## config.mk

```make
export PLATFORM = asap7
export DESIGN_NAME = piezo_sound_arbiter
export DESIGN_NICKNAME = d
export VERILOG_FILES = /design/src/rtl/piezo_sound_arbiter_pkg.sv /design/src/rtl/piezo_tone_gen.sv /design/src/rtl/piezo_sound_arbiter.sv
export SDC_FILE = /design/constraint.sdc
export NUM_CORES = 1
export LEC_CHECK = 0
export ABC_AREA = 1
export BUFFER_PORTS_ARGS = -buffer_cell BUFx2_ASAP7_75t_R
export CAP_MARGIN = 30
export CELL_PAD_IN_SITES_DETAIL_PLACEMENT = 1
export CELL_PAD_IN_SITES_GLOBAL_PLACEMENT = 2
export CORE_MARGIN = 2
export CORE_UTILIZATION = 35
export CORNER = TC
export CTS_CLUSTER_SIZE = 24
export DETAILED_ROUTE_END_ITERATION = 6
export GPL_TIMING_DRIVEN = 0
export PLACE_DENSITY_LB_ADDON = 0.1
export SLEW_MARGIN = 25
export SYNTH_ARGS = -nofsm -noshare
export SYNTH_HDL_FRONTEND = slang
export SYNTH_SLANG_ARGS = --single-unit
```

## constraint.sdc

```tcl
# times in ps, capacitances in fF
create_clock -name clk -period 512 [get_ports clk]
set_input_delay 102.4 -clock clk [delete_from_list [all_inputs] [get_ports clk]]
set_output_delay 102.4 -clock clk [all_outputs]
set_load 2 [all_outputs]
```

## src/rtl/piezo_sound_arbiter_pkg.sv

```systemverilog
// Purpose: shared source indices, arbiter states, default tone constants and the priority encoder.
// Latency: n/a (declarations and a pure combinational helper).
// Backpressure: n/a.
package piezo_sound_arbiter_pkg;

  // Bit positions inside the one-hot grant / request vectors
  localparam int SRC_HORN  = 4;
  localparam int SRC_ALERT = 3;
  localparam int SRC_CLICK = 2;
  localparam int SRC_REV   = 1;
  localparam int SRC_ENG   = 0;
  localparam int NUM_SRC   = 5;

  // Default half-periods in clocks at 50 MHz
  localparam int DEF_HORN_HALF     = 56818;
  localparam int DEF_ALERT_HALF    = 25000;
  localparam int DEF_REV_HALF      = 31250;
  localparam int DEF_CLICK_HALF    = 12500;
  localparam int DEF_ENG_BASE_HALF = 100000;
  localparam int DEF_ENG_MIN_HALF  = 20000;

  typedef enum logic {
    ST_IDLE  = 1'b0,
    ST_SERVE = 1'b1
  } arb_state_t;

  // Fixed priority, horn highest; returns one-hot winner or zero
  function automatic logic [NUM_SRC-1:0] prio_pick(input logic [NUM_SRC-1:0] req);
    logic [NUM_SRC-1:0] win;
    win = '0;
    if (req[SRC_HORN])       win[SRC_HORN]  = 1'b1;
    else if (req[SRC_ALERT]) win[SRC_ALERT] = 1'b1;
    else if (req[SRC_CLICK]) win[SRC_CLICK] = 1'b1;
    else if (req[SRC_REV])   win[SRC_REV]   = 1'b1;
    else if (req[SRC_ENG])   win[SRC_ENG]   = 1'b1;
    return win;
  endfunction

endpackage

```

## src/rtl/piezo_tone_gen.sv

```systemverilog
// Purpose: square-wave generator with restart/enable; half-period captured at each toggle.
// Latency: registered output; first toggle 'half' clocks after restart.
// Backpressure: none (free-running while enabled).
// Ports: clk, rst_n (sync, active-low), restart (phase to 0, output low), enable (low holds
//        phase reset), half[17:0] (half-period in clocks), wave (square-wave output).
module piezo_tone_gen
  import piezo_sound_arbiter_pkg::*;
(
  input  logic        clk,
  input  logic        rst_n,
  input  logic        restart,
  input  logic        enable,
  input  logic [17:0] half,
  output logic        wave
);

  logic [17:0] cnt;
  logic [17:0] half_q;
  logic        at_last;

  // Compare one wider so a zero half cannot wrap into a huge terminal count
  assign at_last = ({1'b0, cnt} + 19'd1) >= {1'b0, half_q};

  always_ff @(posedge clk) begin
    if (!rst_n) begin
      cnt    <= '0;
      half_q <= '0;
      wave   <= 1'b0;
    end else if (restart || !enable) begin
      cnt    <= '0;
      half_q <= half;
      wave   <= 1'b0;
    end else if (at_last) begin
      cnt    <= '0;
      half_q <= half;
      wave   <= ~wave;
    end else begin
      cnt    <= cnt + 18'd1;
    end
  end

endmodule

```

## src/rtl/piezo_sound_arbiter.sv

```systemverilog
// Purpose: shares the piezo between horn/alert/click/reverse/engine with priority and min hold.
// Latency: grant registered one clock after the winning request; piezo follows the grant.
// Backpressure: losing level requests simply wait; only turn clicks are latched.
// Ports: clk, rst_n (sync, active-low), engine_on, rpm[13:0], req_horn, req_alert, req_reverse,
//        turn_edge (pulse), piezo_out (square wave), grant[4:0] (one-hot), active (grant != 0).
module piezo_sound_arbiter
  import piezo_sound_arbiter_pkg::*;
#(
  parameter int CLK_HZ        = 50_000_000,
  parameter int MIN_HOLD_MS   = 100,
  parameter int HORN_HALF     = DEF_HORN_HALF,
  parameter int ALERT_HALF    = DEF_ALERT_HALF,
  parameter int REV_HALF      = DEF_REV_HALF,
  parameter int CLICK_HALF    = DEF_CLICK_HALF,
  parameter int TURN_CLICK_MS = 5,
  parameter int REV_ON_MS     = 300,
  parameter int ENG_BASE_HALF = DEF_ENG_BASE_HALF,
  parameter int ENG_MIN_HALF  = DEF_ENG_MIN_HALF
) (
  input  logic        clk,
  input  logic        rst_n,
  input  logic        engine_on,
  input  logic [13:0] rpm,
  input  logic        req_horn,
  input  logic        req_alert,
  input  logic        req_reverse,
  input  logic        turn_edge,
  output logic        piezo_out,
  output logic [4:0]  grant,
  output logic        active
);

  localparam int PRESC_DIV = CLK_HZ / 1000;
  localparam int PW        = (PRESC_DIV > 1) ? $clog2(PRESC_DIV) : 1;
  localparam logic [PW-1:0] PRESC_LAST = PW'(PRESC_DIV - 1);
  localparam logic [15:0]   HOLD_MIN   = 16'(MIN_HOLD_MS);
  localparam logic [15:0]   CLICK_MS   = 16'(TURN_CLICK_MS);
  localparam logic [15:0]   REV_ON     = 16'(REV_ON_MS);
  localparam logic [15:0]   REV_LAST   = 16'(2 * REV_ON_MS - 1);
  localparam logic [18:0]   ENG_BASE19 = 19'(ENG_BASE_HALF);
  localparam logic [18:0]   ENG_MIN19  = 19'(ENG_MIN_HALF);

  arb_state_t    state;
  logic          click_pending;
  logic          click_rearm;   // a turn edge arrived while its click was already sounding
  logic [PW-1:0] presc;
  logic [15:0]   hold_ms;
  logic [15:0]   rev_ms;

  logic          tick;
  logic          click_done;
  logic          regrant;
  logic [4:0]    req_eff;
  logic [4:0]    winner;
  logic [4:0]    grant_nxt;
  logic [15:0]   rev_ms_nxt;
  logic          tone_en;
  logic [18:0]   rpm_x8;
  logic [17:0]   eng_half;
  logic [17:0]   half_sel;

  assign tick = (state == ST_SERVE) && (presc == PRESC_LAST);

  // Engine pitch rises with rpm; widened by one bit so large rpm clamps instead of wrapping
  always_comb begin
    rpm_x8 = {2'b00, rpm, 3'b000};
    if ((rpm_x8 + ENG_MIN19) >= ENG_BASE19) eng_half = ENG_MIN19[17:0];
    else                                    eng_half = 18'(ENG_BASE19 - rpm_x8);
  end

  always_comb begin
    click_done = (state == ST_SERVE) && grant[SRC_CLICK] && (hold_ms >= CLICK_MS);
    // At click completion the click request reflects only clicks still owed after this one
    req_eff = {req_horn, req_alert,
               click_done ? (click_rearm | turn_edge) : click_pending,
               req_reverse & engine_on, engine_on};
    winner = prio_pick(req_eff);
    if (state == ST_IDLE) begin
      regrant = |req_eff;
    end else begin
      regrant = (req_horn && !grant[SRC_HORN])
             || ((grant[SRC_ENG] || grant[SRC_REV]) && !engine_on)
             || click_done
             || ((hold_ms >= HOLD_MIN) && (winner != grant));
    end
    grant_nxt = regrant ? winner : grant;

    rev_ms_nxt = rev_ms;
    if (regrant)   rev_ms_nxt = '0;
    else if (tick) rev_ms_nxt = (rev_ms == REV_LAST) ? 16'd0 : rev_ms + 16'd1;

    // Gate and pitch use next-cycle values so the tone register lines up with the grant
    tone_en = (grant_nxt != 5'd0) && !(grant_nxt[SRC_REV] && (rev_ms_nxt >= REV_ON));

    half_sel = eng_half;
    if (grant_nxt[SRC_HORN])       half_sel = 18'(HORN_HALF);
    else if (grant_nxt[SRC_ALERT]) half_sel = 18'(ALERT_HALF);
    else if (grant_nxt[SRC_CLICK]) half_sel = 18'(CLICK_HALF);
    else if (grant_nxt[SRC_REV])   half_sel = 18'(REV_HALF);
  end

  always_ff @(posedge clk) begin
    if (!rst_n) begin
      state         <= ST_IDLE;
      grant         <= '0;
      active        <= 1'b0;
      click_pending <= 1'b0;
      click_rearm   <= 1'b0;
      presc         <= '0;
      hold_ms       <= '0;
      rev_ms        <= '0;
    end else begin
      grant         <= grant_nxt;
      active        <= |grant_nxt;
      state         <= (|grant_nxt) ? ST_SERVE : ST_IDLE;
      click_pending <= turn_edge | (click_done ? click_rearm : click_pending);
      click_rearm   <= click_done ? 1'b0 : (click_rearm | (turn_edge & grant[SRC_CLICK]));
      rev_ms        <= rev_ms_nxt;
      if (regrant) begin
        presc   <= '0;
        hold_ms <= '0;
      end else if (tick) begin
        presc   <= '0;
        hold_ms <= (hold_ms == 16'hFFFF) ? hold_ms : hold_ms + 16'd1;
      end else if (state == ST_SERVE) begin
        presc   <= presc + PW'(1);
      end
    end
  end

  piezo_tone_gen u_tone (
    .clk     (clk),
    .rst_n   (rst_n),
    .restart (regrant),
    .enable  (tone_en),
    .half    (half_sel),
    .wave    (piezo_out)
  );

endmodule
```

## asap7_excerpts/config.mk

```make
# Excerpt of asap7/config.mk
# A value set with ?= is a default, which the design's own settings replace.
export DONT_USE_CELLS          = *x1p*_ASAP7* *xp*_ASAP7*
export DONT_USE_CELLS          += SDF* ICG*
export IO_PLACER_H             ?= M4
export IO_PLACER_V             ?= M5
export MIN_ROUTING_LAYER       ?= M2
export MIN_CLK_ROUTING_LAYER   ?= M4
export MAX_ROUTING_LAYER       ?= M7
```

## asap7_excerpts/tech.lef

```lef
# Excerpt of asap7/lef/asap7_tech_1x_201209.lef
LAYER M1
  TYPE ROUTING ;
  DIRECTION VERTICAL ;
  PITCH 0.036 ;
  WIDTH 0.018 ;
END M1
LAYER M2
  TYPE ROUTING ;
  DIRECTION HORIZONTAL ;
  WIDTH 0.018 ;
  PITCH 0.045 0.036 ;
END M2
LAYER M3
  TYPE ROUTING ;
  DIRECTION VERTICAL ;
  PITCH 0.036 ;
  WIDTH 0.018 ;
END M3
LAYER M4
  TYPE ROUTING ;
  DIRECTION HORIZONTAL ;
  PITCH 0.048 ;
  WIDTH 0.024 ;
END M4
LAYER M5
  TYPE ROUTING ;
  DIRECTION VERTICAL ;
  PITCH 0.048 ;
  WIDTH 0.024 ;
END M5
LAYER M6
  TYPE ROUTING ;
  DIRECTION HORIZONTAL ;
  PITCH 0.064 ;
  WIDTH 0.032 ;
END M6
LAYER M7
  TYPE ROUTING ;
  DIRECTION VERTICAL ;
  PITCH 0.064 ;
  WIDTH 0.032 ;
  TYPE ROUTING ;
  DIRECTION VERTICAL ;
END M7
# Excerpt of asap7/lef/asap7sc7p5t_28_R_1x_220121a.lef
SITE asap7sc7p5t
  CLASS CORE ;
  SIZE 0.054 BY 0.270 ;
END asap7sc7p5t
```

## asap7_excerpts/setRC.tcl

```tcl
# Excerpt of asap7/setRC.tcl
# kohm/um and fF/um, for estimates until the routed wires are extracted.
set_layer_rc -layer M2 -resistance 4.62311E-02 -capacitance 1.84542E-01
set_layer_rc -layer M3 -resistance 3.63251E-02 -capacitance 1.53955E-01
set_layer_rc -layer M4 -resistance 2.03083E-02 -capacitance 1.89434E-01
set_layer_rc -layer M5 -resistance 1.93005E-02 -capacitance 1.71593E-01
set_layer_rc -layer M6 -resistance 1.18619E-02 -capacitance 1.76146E-01
set_layer_rc -layer M7 -resistance 1.25311E-02 -capacitance 1.47030E-01
set_wire_rc -signal -resistance 3.23151E-02 -capacitance 1.73323E-01
set_wire_rc -clock -resistance 5.13971E-02 -capacitance 1.44549E-01
```

## asap7_excerpts/cells.lib

```liberty
/* An excerpt, not the whole library; the values are those that the flow read. It holds, for a
   selection of cell families, the type with the most instances after synthesis of the first run.
   Some cells of the worst setup path after synthesis of the first run are included. Some of that
   path's arcs have their delay table, in full. Units and nominal conditions, the same in each file,
   are given once. Other cells, attributes and tables are omitted. */
/* asap7/lib/NLDM/asap7sc7p5t_INVBUF_RVT_TT_nldm_220122.lib.gz */
library (asap7sc7p5t_INVBUF_RVT_TT_nldm_211120) {
  delay_model : table_lookup;
  capacitive_load_unit (1,ff);
  leakage_power_unit : "1pW";
  time_unit : "1ps";
  voltage_unit : "1V";
  nom_temperature : 25;
  nom_voltage : 0.7;
  operating_conditions (PVT_0P7V_25C) {
    process : 1;
    temperature : 25;
    voltage : 0.7;
  }
  cell (INVx1_ASAP7_75t_R) {
    area : 0.04374;
    leakage_power () {
      value : 51.1588;
    }
    pin (Y) {
      direction : output;
      function : "!A";
    }
    pin (A) {
      direction : input;
      capacitance : 0.619928;
    }
  }
}
/* asap7/lib/NLDM/asap7sc7p5t_SEQ_RVT_TT_nldm_220123.lib */
library (asap7sc7p5t_SEQ_RVT_TT_nldm_220123) {
  lu_table_template (delay_template_7x7) {
    variable_1 : input_net_transition;
    variable_2 : total_output_net_capacitance;
  }
  cell (DFFHQNx1_ASAP7_75t_R) {
    area : 0.2916;
    leakage_power () {
      value : 229.737;
    }
    pin (QN) {
      direction : output;
      function : "IQN";
      timing () {
        related_pin : "CLK";
        timing_sense : non_unate;
        timing_type : rising_edge;
        cell_fall (delay_template_7x7) {
          index_1 ("5, 10, 20, 40, 80, 160, 320");
          index_2 ("0.72, 1.44, 2.88, 5.76, 11.52, 23.04, 46.08");
          values ( \
            "45.3965, 50.6291, 58.9449, 71.3712, 92.0028, 130.155, 205.035", \
            "47.1353, 52.3665, 60.6831, 73.1098, 93.7363, 131.906, 206.78", \
            "50.4067, 55.6394, 63.9543, 76.3841, 97.0178, 135.181, 210.049", \
            "56.0443, 61.2689, 69.5821, 82.014, 102.663, 140.816, 215.688", \
            "63.7522, 69.0054, 77.3232, 89.7627, 110.403, 148.556, 223.446", \
            "74.2208, 79.4393, 87.7537, 100.194, 120.85, 159.017, 233.905", \
            "88.24, 93.4425, 101.744, 114.199, 134.848, 173.039, 247.907" \
          );
        }
      }
    }
    pin (CLK) {
      direction : input;
      capacitance : 0.474736;
    }
    pin (D) {
      direction : input;
      capacitance : 0.558822;
    }
    ff (IQN,IQNN) {
      clocked_on : "CLK";
      next_state : "!D";
    }
  }
}
/* asap7/lib/NLDM/asap7sc7p5t_SIMPLE_RVT_TT_nldm_211120.lib.gz */
library (asap7sc7p5t_SIMPLE_RVT_TT_nldm_211120) {
  lu_table_template (delay_template_7x7_x1) {
    variable_1 : input_net_transition;
    variable_2 : total_output_net_capacitance;
  }
  cell (AND3x1_ASAP7_75t_R) {
    area : 0.08748;
    leakage_power () {
      value : 100.76;
    }
    pin (Y) {
      direction : output;
      function : "(A * B * C)";
    }
    pin (A) {
      direction : input;
      capacitance : 0.589755;
    }
    pin (B) {
      direction : input;
      capacitance : 0.553015;
    }
    pin (C) {
      direction : input;
      capacitance : 0.55229;
    }
  }
  cell (NOR2x1_ASAP7_75t_R) {
    area : 0.08748;
    leakage_power () {
      value : 82.0628;
    }
    pin (Y) {
      direction : output;
      function : "(!A * !B)";
    }
    pin (A) {
      direction : input;
      capacitance : 1.00136;
    }
    pin (B) {
      direction : input;
      capacitance : 1.01718;
    }
  }
  cell (NOR2x2_ASAP7_75t_R) {
    area : 0.1458;
    pin (Y) {
      direction : output;
      function : "(!A * !B)";
      timing () {
        related_pin : "A";
        timing_sense : negative_unate;
        timing_type : combinational;
        cell_fall (delay_template_7x7_x1) {
          index_1 ("5, 10, 20, 40, 80, 160, 320");
          index_2 ("1.44, 2.88, 5.76, 11.52, 23.04, 46.08, 92.16");
          values ( \
            "8.76278, 11.2455, 16.0231, 25.4734, 44.2764, 81.7924, 156.787", \
            "10.4477, 12.9059, 17.7242, 27.2258, 45.9804, 83.4659, 158.431", \
            "13.5865, 16.426, 21.2654, 30.7164, 49.3939, 86.9304, 161.945", \
            "18.053, 21.9103, 27.9938, 37.7915, 56.8479, 94.0475, 168.771", \
            "24.284, 29.2631, 37.7358, 50.7992, 71.1425, 108.77, 183.167", \
            "32.8852, 39.7277, 51.1371, 69.0059, 96.1744, 137.75, 212.391", \
            "44.9719, 53.9471, 69.1675, 93.7369, 130.099, 186.405, 269.296" \
          );
        }
      }
    }
    pin (A) {
      direction : input;
      capacitance : 1.93079;
    }
    pin (B) {
      direction : input;
      capacitance : 2.05083;
    }
  }
}
```

[Word-level counts from Yosys, hierarchy flattened]
Cells that the tools add are included.
Widths: inputs -> output; s select.
Storage, ports and cells
  register bits after elaboration: 94
  latch bits: 0
  bits in writable memories: 0
  bits in read-only memories: 0
  input port bits: 21
  output and inout bits: 7
  logic and storage cells: 86
  memories: 0
Cells by class
  $add $sub $neg: 7
  multiply operators: 0
  div/mod/pow operators: 0
  $lt $le $gt $ge: 5
  equality and inequality tests: 4
  shift-type cells: 0
  multiplexer cells: 24
  bitwise gates (word level): 8
  reduce and logical (&&, ||, !) cells: 27
Operator list (number)
  $mux 18: 7
  $add 16x1->16 const B: 3
  $mux 16: 3
  $eq 16x16->1 const B: 2
  $add 18x1->19 const B: 1
  $ge 19x18->1: 1
  $add 17x15->18 const B: 1
  $add 18x1->18 const B: 1
  $ge 18x17->1 const B: 1
  $sub 17x17->18 const A: 1
  $eq 16x10->1 const B: 1
  $ge 16x3->1 const B: 1
  $ge 16x7->1 const B: 1
  $ge 16x9->1 const B: 1
  $mux 1: 10
  $reduce_or 5->1: 2
  $logic_and 1x1->1: 8
  $reduce_or 2->1: 3
  $reduce_or 3->1: 2
  $logic_or 1x1->1: 5
  $mux 5: 1
  $ne 5x5->1: 1
  $reduce_bool 5->1: 1
  $logic_not 1->1: 4
  other kinds (8): 13

[Longest topological paths before layout]
Gate-level depths: netlist of the first run.
  depth in word-level cells: 18
  mapped depth: 22

[Cells and area by module]
From an unflattened synthesis of the first run, not the netlist that was laid out.
Second synthesis, totals
  cell total of the unflattened synthesis: 837
  area total of the unflattened synthesis: 97.992 um^2
By module, submodules not included
  piezo_sound_arbiter: times used 1, cells each 530, area an instance 58.510 um^2, seq. area each 16.330 um^2
  piezo_tone_gen: times used 1, cells each 307, area an instance 39.483 um^2, seq. area each 10.789 um^2

[Worst setup path after synthesis of the first run]
OpenSTA, ideal clock, no wires.
  kind: reg-to-reg
  from: reg hold_ms[12]
  to: reg u_tone.cnt[10]
  setup time: 20.1 ps
  arrival: 480.9 ps
  data required time: 491.9 ps
  path slack: 10.9 ps
  stages on the path, launching flop included: 20
  buffers on the path: 1
  period minus slack after synthesis: 501.1 ps
  cell sequence: DFFHQNx1 -> NAND2x2 -> NOR2x2 -> AND2x4 -> AOI21x1 -> NAND2x2 -> NAND2x2 -> NOR2x1 -> OAI21x1 -> NOR2x1 -> AOI21x1 -> OAI21x1 -> NAND2x1 -> NAND2x2 -> NAND3x1 -> OAI21x1 -> NOR2x2 -> NAND3x2 -> BUFx12f -> NOR2x2
On the way
  longest elaborated chain between the ends: 18
  elaborated cells on any way between the ends: 24
  classes of those cells: order compare: 3; eq/ne: 1; mux: 8; reduce/logical: 12
Ends and longest elaborated chain
  start, declared: line piezo_sound_arbiter.sv:47  | logic [15:0] hold_ms;
  start signal, assigned: line piezo_sound_arbiter.sv:124  | hold_ms <= (hold_ms == 16'hFFFF) ? hold_ms : hold_ms + 16'd1;
  $ge 16x3->1: line piezo_sound_arbiter.sv:72  | click_done = (state == ST_SERVE) && grant[SRC_CLICK] && (hold_ms >= CLICK_MS);
  $logic_and 1x1->1: line piezo_sound_arbiter.sv:72
  $mux 1: line piezo_sound_arbiter.sv:75  | click_done ? (click_rearm | turn_edge) : click_pending,
  $mux 2 or $mux 1 (tied branches): line piezo_sound_arbiter_pkg.sv:33  | else if (req[SRC_CLICK]) win[SRC_CLICK] = 1'b1;
  $mux 3: line piezo_sound_arbiter_pkg.sv:32  | else if (req[SRC_ALERT]) win[SRC_ALERT] = 1'b1;
  $mux 4: line piezo_sound_arbiter_pkg.sv:31  | if (req[SRC_HORN]) win[SRC_HORN] = 1'b1;
  $ne 5x5->1: line piezo_sound_arbiter.sv:84  | || ((hold_ms >= HOLD_MIN) && (winner != grant));
  $logic_and 1x1->1: line piezo_sound_arbiter.sv:84
  [... 2 more ...]
  $mux 16: line piezo_sound_arbiter.sv:89  | if (regrant) rev_ms_nxt = '0;
  $ge 16x9->1: line piezo_sound_arbiter.sv:93  | tone_en = (grant_nxt != 5'd0) && !(grant_nxt[SRC_REV] && (rev_ms_nxt >= REV_ON));
  $logic_and 1x1->1: line piezo_sound_arbiter.sv:93
  $logic_not 1->1: line piezo_sound_arbiter.sv:93
  $logic_and 1x1->1: line piezo_sound_arbiter.sv:93
  $logic_not 1->1: line piezo_tone_gen.sv:29  | end else if (restart || !enable) begin
  $logic_or 1x1->1 *: line piezo_tone_gen.sv:29
  $reduce_or 3->1 (no source line) *
  end signal, assigned: line piezo_tone_gen.sv:38  | cnt <= cnt + 18'd1;
  end, declared: line piezo_tone_gen.sv:17  | logic [17:0] cnt;
Mark *: on every way between the ends. The rest lies on a longest branch, timed or not.
A chain may end at the register's enable or synchronous reset.

[Worst setup path in the final report of the first run]
  from: reg hold_ms[12]
  to: reg u_tone.cnt[6]
The elaborated chain is that of the path after synthesis.

[Cells and area after synthesis of the first run, for the excerpt's cell types]
Cells by type
  INVx1: number 120, total area 5.249 um^2
  DFFHQNx1: number 91, total area 26.536 um^2
  NOR2x1: number 79, total area 6.911 um^2
  AND3x1: number 62, total area 5.424 um^2
  NOR2x2: number 19, total area 2.770 um^2
  other types (40): number 395, total area 46.510 um^2
  all cells: number 766, total area 93.399 um^2

[Worst setup path after synthesis of the first run, arc by arc]
OpenSTA, ideal clock, no wires.
Start of the path
  kind: reg-to-reg
  launch clock arrival: 0.0 ps
Arcs
  DFFHQNx1: arc CLK->QN, transitions rise->fall, slew at the input 0.0 ps, fanout 5, output load 4.90 fF, arc delay 65.9 ps
  NAND2x2: arc A->Y, transitions fall->rise, slew at the input 47.7 ps, fanout 1, output load 1.86 fF, arc delay 24.0 ps
  NOR2x2: arc A->Y, transitions rise->fall, slew at the input 24.3 ps, fanout 2, output load 1.95 fF, arc delay 15.6 ps
  AND2x4: arc A->Y, transitions fall->fall, slew at the input 15.5 ps, fanout 2, output load 1.65 fF, arc delay 21.8 ps
  AOI21x1: arc A1->Y, transitions fall->rise, slew at the input 7.8 ps, fanout 4, output load 4.22 fF, arc delay 24.4 ps
  NAND2x2: arc B->Y, transitions rise->fall, slew at the input 43.5 ps, fanout 5, output load 5.83 fF, arc delay 24.1 ps
  NAND2x2: arc A->Y, transitions fall->rise, slew at the input 29.1 ps, fanout 3, output load 4.02 fF, arc delay 24.2 ps
  NOR2x1: arc B->Y, transitions rise->fall, slew at the input 28.2 ps, fanout 2, output load 2.05 fF, arc delay 19.2 ps
  OAI21x1: arc A2->Y, transitions fall->rise, slew at the input 20.8 ps, fanout 1, output load 1.02 fF, arc delay 15.6 ps
  NOR2x1: arc B->Y, transitions rise->fall, slew at the input 23.6 ps, fanout 1, output load 1.11 fF, arc delay 14.1 ps
  AOI21x1: arc A1->Y, transitions fall->rise, slew at the input 14.9 ps, fanout 1, output load 0.95 fF, arc delay 13.1 ps
  OAI21x1: arc A2->Y, transitions rise->fall, slew at the input 17.1 ps, fanout 6, output load 6.15 fF, arc delay 26.5 ps
  NAND2x1: arc B->Y, transitions fall->rise, slew at the input 43.0 ps, fanout 1, output load 2.04 fF, arc delay 26.3 ps
  NAND2x2: arc B->Y, transitions rise->fall, slew at the input 30.0 ps, fanout 8, output load 8.86 fF, arc delay 25.4 ps
  NAND3x1: arc A->Y, transitions fall->rise, slew at the input 34.3 ps, fanout 4, output load 3.20 fF, arc delay 30.5 ps
  OAI21x1: arc A2->Y, transitions rise->fall, slew at the input 48.7 ps, fanout 1, output load 2.04 fF, arc delay 20.2 ps
  NOR2x2: arc B->Y, transitions fall->rise, slew at the input 23.8 ps, fanout 3, output load 7.32 fF, arc delay 26.1 ps
  NAND3x2: arc A->Y, transitions rise->fall, slew at the input 38.1 ps, fanout 5, output load 6.40 fF, arc delay 23.7 ps
  BUFx12f: arc A->Y, transitions fall->fall, slew at the input 31.4 ps, fanout 10, output load 20.44 fF, arc delay 30.5 ps
  NOR2x2: arc B->Y, transitions fall->rise, slew at the input 18.4 ps, fanout 1, output load 0.56 fF, arc delay 9.9 ps
End of the path
  arrival: 480.9 ps
  data required time: 491.9 ps
  path slack: 10.9 ps

==> results of run 1 <==
[report_power, final]
part           leakage [nW]  switching, mW  internal (mW)  total (mW)
sequential             20.2        0.00512          0.221       0.226
clock                  2.82         0.0827         0.0684       0.151
combinational          73.2         0.0938         0.0637       0.158
total                  96.2          0.182          0.353       0.535
[critical path, stage by stage (launching register included)]
cell,delay (ps)
DFFHQNx2,71
NAND2x2,17
NOR2x2,16
AND2x4,22
AOI21x1,24
NAND2x2,26
NAND3x1,24
XOR2x2,30
NOR2x1,11
AOI21x1,11
OAI21x1,41
BUFx6f,34
OAI21x1,15
NAND2x1,18
NOR2x1,13
AOI21x1,18
NOR2x2,26
NAND3x2,35
BUFx6f,31
NOR2x2,10
[final timing paths]
path         slack [ps]  cells past startpoint                  endpoint
max                   6                     19  u_tone.cnt[6]$_SDFF_PP0_
min                  60                      2  click_pending$_SDFF_PN0_
max reg2reg           6                     19  u_tone.cnt[6]$_SDFF_PP0_
min reg2reg          66                      2     presc[3]$_SDFFE_PP0P_
[cell usage after synthesis (3+ instances only)]
cell / instances / share of area [%]
AOI21x1: 39 / 4.9
NOR2x1: 79 / 7.4
NAND2x1: 61 / 5.7
AO21x1: 33 / 3.1
XNOR2x2: 9 / 1.5
INVx2: 4 / 0.25
NAND2x2: 15 / 2.3
OAI21x1: 50 / 6.2
OR2x2: 3 / 0.28
OA21x2: 6 / 0.66
NAND3x1: 33 / 5.7
BUFx12f: 4 / 1.1
AND5x1: 5 / 0.62
AND4x1: 10 / 1.1
NOR2x2: 19 / 3.0
AND2x2: 30 / 2.8
OR4x1: 5 / 0.55
XOR2x2: 26 / 4.5
AND3x1: 62 / 5.8
OR3x1: 14 / 1.3
BUFx6f: 5 / 0.78
BUFx2: 7 / 0.55
INVx1: 120 / 5.6
NOR3x1: 8 / 1.4
DFFHQNx1: 91 / 28
[metrics by stage]
stage / instances / utilization, % / TNS (ps)
after floorplan: 766 / - / 0
after global placement: 911 / 38.2 / -1779
after detailed placement: 911 / 38.2 / -1830
after CTS: 953 / 40.1 / 0
after global routing: 969 / 40.9 / -289
final: 969 / 40.9 / 0
[metal layers]
| layer | vias to the layer above | routed length (um) | track usage, % |
|---|---|---|---|
| M3 | 103 | 960 | 12.1 |
| M7 | - | 0 | 0 |
| M4 | 37 | 50 | 1.18 |
| M2 | 3429 | 824 | 13.1 |
| M1 | 2628 | - | - |
| M6 | 0 | 0 | 0 |
| M5 | 0 | 45 | 1.19 |
[kinds of logic (layout without fill, tap and decap cells)]
family | after synthesis | after routing | synth area share [%]
and+or+nand+nor | 353 | 353 | 39.3
xor gates and xnor gates | 36 | 36 | 6.20
buffers and inverters | 146 | 231 | 9.54
adders and majority gates | 1 | 1 | 0.140
AOI/OAI and AO/OA | 138 | 138 | 16.4
other | 1 | 1 | 0.0468
DFF | 91 | 91 | 28.4
[registers in the layout, summed over array words and instances (netlist names)]
signal         cells
u_tone.cnt        18
hold_ms           16
presc             16
rev_ms            16
u_tone.half_q     16
grant              5
active             1
click_pending      1
click_rearm        1
u_tone.wave        1
[area by class of cell]
cell class / count / area, sq um
plain buffers: 19 / 3.16
clock inverters: 4 / 0.452
multi-input cells: 528 / 58.6
repair buffers: 69 / 6.05
fillers: 1635 / 153
clock buffers: 12 / 1.68
well taps: 118 / 3.44
flip-flops and latches: 91 / 26.6
inverters: 127 / 5.74
tie cells: 1 / 0.0437
[what timing repair did]
item	in CTS	in global routing
resized for setup	6	11
cloned	1	1
pin swaps	13	15
hold buffers	0	0
endpoints found under the setup margin	34	34
setup buffers	25	15
==> metrics, run 1 <==
Die Span Y=20.3 um; vias in the first global route=6250; Static Leakage=96.2 nW; RSZ-0062 raised after global routing=yes; final worst setup slack=6.43 ps; CTS Buf Count=9; critical path class=flip-flop to flip-flop; final cycle utilization of the critical path=98.7%; Final Max Tran Viols=0; Vias/cell=6.40; syn avg cell area=0.122 sq um; crit path time final=506 ps; worst setup path startpoint=hold_ms[12]$_SDFFE_PP0P_; Post-Route WL=1880 um; Synth async-reset ratio=0%; Die Wd=20.3 um; max-cap violations=0; IO Count=28; clock latency on the worst-skew pair=69 ps; first-pass GRT wire length=3080 um; pre-CTS setup slack=-67.3 ps; die footprint=414 sq um; HPWL Detailed=1490 um; residual DRC count=0; peak supply drop=1.51 mV; Hold Path Class=input port to flip-flop; clk sinks=91; Worst Tran Pin Value=79.3 ps; CTS root buf=BUFx4; hold path startpoint=turn_edge; Buffers on Ports=27; most frequent cells in the layout=120 x INVx1, 89 x DFFHQNx1, 73 x NOR2x1; synth warn=1; most common cell after layout, fill and taps aside=INVx1; routability congestion estimate from global placement=0.528; Antenna Cells=0; Post-DRT Antenna Nets=0; gr ovfl total=0; Placed Area=98.8 sq um; Core ar.=259 sq um; nets@finish=867; Reg clk slew, reported paths=31 ps; Max-slew headroom=75.2%; startpoint type of the worst setup path=flip-flop; Hold Fails Final Rpt=0; Starting Density=36.1%; CP Max Fanout=7; H-tree Lvls=3; CP endpoint kind=flip-flop; WHS=60.5 ps; area grow syn2layout=13.3%; status=complete, no violations; PD cells=5050 nW/um^2; Setup-failing EPs final=0; Critical Path RT=577 ps; Max Freq=1.98 GHz; syn nets=787; Setup Skew=6.20 ps; Synth cell types=45; worst r2r src=hold_ms[12]$_SDFFE_PP0P_; Arrival @ worst endpoint=571 ps; fin area=106 sq um; post-synthesis sequential area ratio=28.4%; DR WL/cell=1.94 um; via count=6197; GRT Util Overall=5.71%; drt pass-1 iters=4; Synth Flop Type=DFFHQNx1; FP Rows=59; pin count of the biggest net entering global routing=17; Seq cells post-synth=91; layout cell share with drive strength beyond 1=28.6%; Syn Inst Count=766; DR iter-0 viols=76; synthesized area=93.4 sq um; CTS tree=built; Power Total=0.535 mW; Clock Path Buffers=2
Power figures use the tool's default switching activity.
==> inputs of run 2 (changes only) <==
Clock period 512 ps to 450 ps, I/O delays scaled along.
==> metrics, run 2 (synthesis gave the netlist of run 1 again) <==
startpoint type of the worst setup path=flip-flop; Max Freq=2.01 GHz; WL M4=39 um; fill count=1678; crit-path max cell delay=72 ps; crit path time final=497 ps; FP Rows=59; CTS Buf Count=9; via count=6247; max-cap violations=0; M3 routed WL=1060 um; Worst Tran Pin Value=68.9 ps; CP Max Fanout=5; Util after Layout=42.3%; gr ovfl total=0; Post-DRT Antenna Nets=0; die footprint=414 sq um; most common cell after layout, fill and taps aside=INVx1; first-pass GRT wire length=3120 um; area grow syn2layout=17.2%; Reg clk slew, reported paths=31 ps; FF-to-FF path depth=20; max reg flops=18; Hold Path Class=input port to flip-flop; Die Span Y=20.3 um; HPWL Detailed=1470 um; failing checks=setup timing; routability congestion estimate from global placement=0.540; Core ar.=259 sq um; critical path class=flip-flop to flip-flop; Hold Path End=click_pending$_SDFF_PN0_; Max-slew headroom=78.5%; PD cells=5380 nW/um^2; pin count of the biggest net entering global routing=16; Final Max Tran Viols=0; IO Count=28; reg2reg end=u_tone.cnt[13]$_SDFF_PP0_; worst path cell trace=NAND2x2 -> NOR2x2 -> AND2x4 -> AOI21x1 -> NAND2x2 -> NAND3x1 -> XOR2x2 -> NOR2x1 -> AOI21x1 -> OAI21x1 -> BUFx6f -> BUFx6f -> OAI21x1 -> NAND2x1 -> NOR2x1 -> AOI21x1 -> NOR2x2 -> NAND3x2 -> BUFx6f -> NOR2x2; WHS Path Cells=2; H-tree Lvls=3; clk sinks=91; pre-CTS setup slack=-115 ps; Critical Path RT=512 ps; Setup-failing EPs final=34; GRT Util Overall=5.72%; Clock Path Buffers=2; Biggest register=u_tone.cnt; Die Wd=20.3 um; most frequent cells in the layout=116 x INVx1, 90 x DFFHQNx1, 71 x NOR2x1; clock latency on the worst-skew pair=68 ps; DR iter-0 viols=36; residual DRC count=0; layout cell share with drive strength beyond 1=32.4%; worst r2r src=hold_ms[12]$_SDFFE_PP0P_; Setup Skew=6.06 ps; peak supply drop=1.84 mV; total negative slack=-1358 ps; Starting Density=36.1%; Hold Fails Final Rpt=0; final cycle utilization of the critical path=110%; status=complete, but fails checks; Max Used Layer=M5; Buffers on Ports=27; CP endpoint kind=flip-flop; RSZ-0062 raised after global routing=yes; r2r setup slk=-47 ps; drt pass-1 iters=3; Arrival @ worst endpoint=558 ps; CP max-delay cell=DFFHQNx2; Vias/cell=6.28; vias in the first global route=6564; Antenna Cells=0; CTS tree=built; Post-Route WL=1900 um; wire length on M2=744 um; Static Leakage=102 nW; DR WL/cell=1.91 um; final worst setup slack=-46.5 ps; CTS root buf=BUFx4; nets@finish=893; hold path startpoint=turn_edge
==> run 2: area by class of cell <==
cell class | instances | area [sq um] | share of cell area (%)
multi-input combinational | 528 | 59.9 | 54.7
timing repair buffer | 95 | 8.79 | 8.03
tap | 118 | 3.44 | 3.14
clock inverter | 5 | 0.467 | 0.426
buffer | 19 | 3.38 | 3.09
clock buffer | 11 | 1.06 | 0.972
sequential | 91 | 26.6 | 24.3
tie | 1 | 0.0437 | 0.0400
inverter | 127 | 5.82 | 5.32
==> run 2: repair_timing <==
action | CTS | global route
setup buffers | 51 | 13
cloned | 3 | 1
pin swaps | 20 | 21
hold buffers | 0 | 0
gates resized for setup | 28 | 16
endpoints found under the setup margin | 55 | 68
==> run 2: how the worst max path moves through the flow <==
stage | from | end | depth (start not counted)
after global routing | hold_ms[12]$_SDFFE_PP0P_ | u_tone.cnt[13]$_SDFF_PP0_ | 21
after CTS | hold_ms[12]$_SDFFE_PP0P_ | u_tone.cnt[5]$_SDFF_PP0_ | 20
after floorplan | hold_ms[12]$_SDFFE_PP0P_ | u_tone.half_q[10]$_SDFFE_PN0P_ | 19
after detailed placement | req_horn | u_tone.cnt[16]$_SDFF_PP0_ | 18
after global placement | req_horn | u_tone.cnt[6]$_SDFF_PP0_ | 18
final | hold_ms[12]$_SDFFE_PP0P_ | u_tone.cnt[13]$_SDFF_PP0_ | 20
==> run 2: power breakdown <==
part / leakage [nW] / total [mW] / switching, mW / internal (mW)
Sequential: 20.1 / 0.257 / 0.00596 / 0.251
Clock: 1.77 / 0.135 / 0.0880 / 0.0468
Combinational: 80.3 / 0.197 / 0.113 / 0.0838
==> run 2: per-stage QoR <==
| step | cell area, sq um | std cells | hold slack (ps) | total power, mW |
|---|---|---|---|---|
| 4_1_cts | 108 | 981 | 44.4 | 0.592 |
| 6_report | 109 | 995 | 48.0 | 0.589 |
| 3_3_place_gp | 99.8 | 911 | 66.3 | 0.435 |
| 2_1_floorplan | 94.4 | 766 | 64.1 | 0.412 |
| 3_5_place_dp | 99.8 | 911 | 66.9 | 0.436 |
| 5_1_grt | 109 | 995 | 43.6 | 0.610 |
==> run 2: critical path, delay by kind of cell, from the launching register on <==
kind | cells | cell delay (ps)
AOI/OAI and AO/OA | 5 | 93
buffers and inverters | 3 | 79
DFF | 1 | 72
xor gates and xnor gates | 1 | 31
and+or+nand+nor | 11 | 209
==> run 2: per-layer routing <==
metal  up-vias  global-route usage (%)
M5           0                    1.52
M4          39                   0.967
M2        3448                    11.6
M6           0                       0
M3          84                    13.3
M1        2676                       -
M7           -                       0
==> inputs of run 3 (changes only) <==
Settings changed: CORE_UTILIZATION 35 to 41.
Clock period 450 ps to 460 ps, I/O delays scaled along.
==> metrics, run 3 (synthesis gave the netlist of run 1 again) <==
crit path time final=502 ps; most common cell after layout, fill and taps aside=INVx1; CP max-delay cell=DFFHQNx2; CTS Buf Count=9; CTS root buf=BUFx4; DR iter-0 viols=135; Hold Buf Count CTS=0; fill count=1553; CP Buf/Inv Count=2; clk sinks=91; layout cell share with drive strength beyond 1=31.4%; WL M4=57 um; die footprint=365 sq um; Worst path depth=19; Die Span Y=19.1 um; final cycle utilization of the critical path=109%; peak supply drop=1.95 mV; IO Count=28; delay-heaviest family, CP=simple AND/OR/NAND/NOR gates; worst path cell trace=NAND2x2 -> NOR2x2 -> AND2x4 -> AOI21x1 -> NAND2x2 -> NAND3x1 -> XOR2x2 -> NOR2x1 -> AOI21x1 -> OAI21x1 -> BUFx6f -> OAI21x1 -> NAND2x1 -> NOR2x1 -> AOI21x1 -> NOR2x2 -> NAND3x2 -> BUFx6f -> NOR2x2; Setup crit end=u_tone.cnt[13]$_SDFF_PP0_; Critical Path RT=524 ps; most frequent cells in the layout=116 x INVx1, 90 x DFFHQNx1, 73 x NOR2x1; area grow syn2layout=16.0%; routability congestion estimate from global placement=0.560; Vias/cell=6.39; M3 routed WL=1010 um; startpoint type of the worst setup path=flip-flop; CP endpoint kind=flip-flop; CP Max Fanout=7; Setup-failing EPs final=34; Hold Path Class=input port to flip-flop; FF-to-FF path depth=19; Util after Layout=48.6%; gr ovfl total=0; WHS=50.9 ps; Post-DRT Antenna Nets=0; DR WL/cell=1.89 um; wire length on M2=723 um; Worst Tran Pin Value=75.1 ps; Core ar.=223 sq um; via count=6235; Antenna Cells=0; GRT Util Overall=6.23%; reg2reg end=u_tone.cnt[13]$_SDFF_PP0_; final worst setup slack=-41.9 ps; Arrival @ worst endpoint=566 ps; Static Leakage=100 nW; pin count of the biggest net entering global routing=16; Final Max Tran Viols=0; failing checks=setup timing; max-cap violations=0; Die Wd=19.1 um; Starting Density=41.9%; first-pass GRT wire length=3020 um; max reg flops=18; worst setup path startpoint=hold_ms[12]$_SDFFE_PP0P_; RSZ-0062 raised after global routing=yes; PD cells=5520 nW/um^2; Reg clk slew, reported paths=31 ps; Buffers on Ports=27; clock latency on the worst-skew pair=68 ps; FP Rows=55; drt pass-1 iters=3; CTS tree=built; H-tree Lvls=3; Post-Route WL=1840 um; critical path class=flip-flop to flip-flop; nets@finish=883; Setup Skew=6.28 ps; residual DRC count=0; Clock Path Buffers=2; status=complete, but fails checks; Max-slew headroom=76.5%; r2r setup slk=-42 ps; worst r2r src=hold_ms[12]$_SDFFE_PP0P_; vias in the first global route=6488; Max Freq=1.99 GHz; Biggest register=u_tone.cnt; crit-path max cell delay=71 ps; HPWL Detailed=1440 um; Hold Fails Final Rpt=0
==> run 3: layout make-up <==
class / instances / area (sq um) / area share [%]
buffer: 18 / 3.18 / 2.93
clock buffer: 11 / 1.56 / 1.44
clock inverter: 4 / 0.365 / 0.337
inverter: 127 / 5.80 / 5.36
multi-input combinational: 529 / 60.0 / 55.4
sequential: 91 / 26.6 / 24.5
tap: 110 / 3.21 / 2.96
tie: 1 / 0.0437 / 0.0404
timing repair buffer: 85 / 7.65 / 7.07
==> run 3: stage by stage <==
| stage | instance area [sq um] | std cells | setup WS (ps) | total power, mW | TNS, ps |
|---|---|---|---|---|---|
| floorplan | 94.4 | 766 | -35.0 | 0.403 | -960 |
| global placement | 99.6 | 903 | -94.3 | 0.425 | -3219 |
| detailed placement | 99.6 | 903 | -97.9 | 0.426 | -3406 |
| CTS | 106 | 962 | -42.7 | 0.595 | -1405 |
| global route | 108 | 976 | -65.7 | 0.617 | -2083 |
| finish | 108 | 976 | -41.9 | 0.598 | -1241 |
==> run 3: power by group <==
| part | switching (mW) | total, mW | internal [mW] |
|---|---|---|---|
| Clock | 0.0868 | 0.158 | 0.0708 |
| Combinational | 0.110 | 0.188 | 0.0781 |
| Sequential | 0.00583 | 0.252 | 0.246 |
==> run 3: timing repair <==
| action | 4_1_cts | 5_1_grt |
|---|---|---|
| pin swaps | 17 | 21 |
| resized for setup | 11 | 23 |
| setup endpoints to repair | 47 | 67 |
| gates cloned | 1 | 4 |
| setup buffers | 43 | 11 |
==> run 3: how the worst min path moves through the flow <==
| stage | from | to | cells past startpoint |
|---|---|---|---|
| after global routing | turn_edge | click_pending$_SDFF_PN0_ | 2 |
| after floorplan | hold_ms[8]$_SDFFE_PP0P_ | hold_ms[8]$_SDFFE_PP0P_ | 1 |
| after global placement | presc[3]$_SDFFE_PP0P_ | presc[3]$_SDFFE_PP0P_ | 2 |
| after detailed placement | presc[3]$_SDFFE_PP0P_ | presc[3]$_SDFFE_PP0P_ | 2 |
| after CTS | turn_edge | click_pending$_SDFF_PN0_ | 2 |
| final | turn_edge | click_pending$_SDFF_PN0_ | 2 |
==> run 3: routing by layer <==
layer / part of all wire [%] / global-route usage (%) / vias up
M1: - / - / 2655
M2: 39 / 12.7 / 3400
M3: 55 / 14.3 / 137
M4: 3.1 / 1.16 / 43
M5: 2.6 / 1.59 / 0
M6: 0 / 0 / 0
M7: 0 / 0 / -
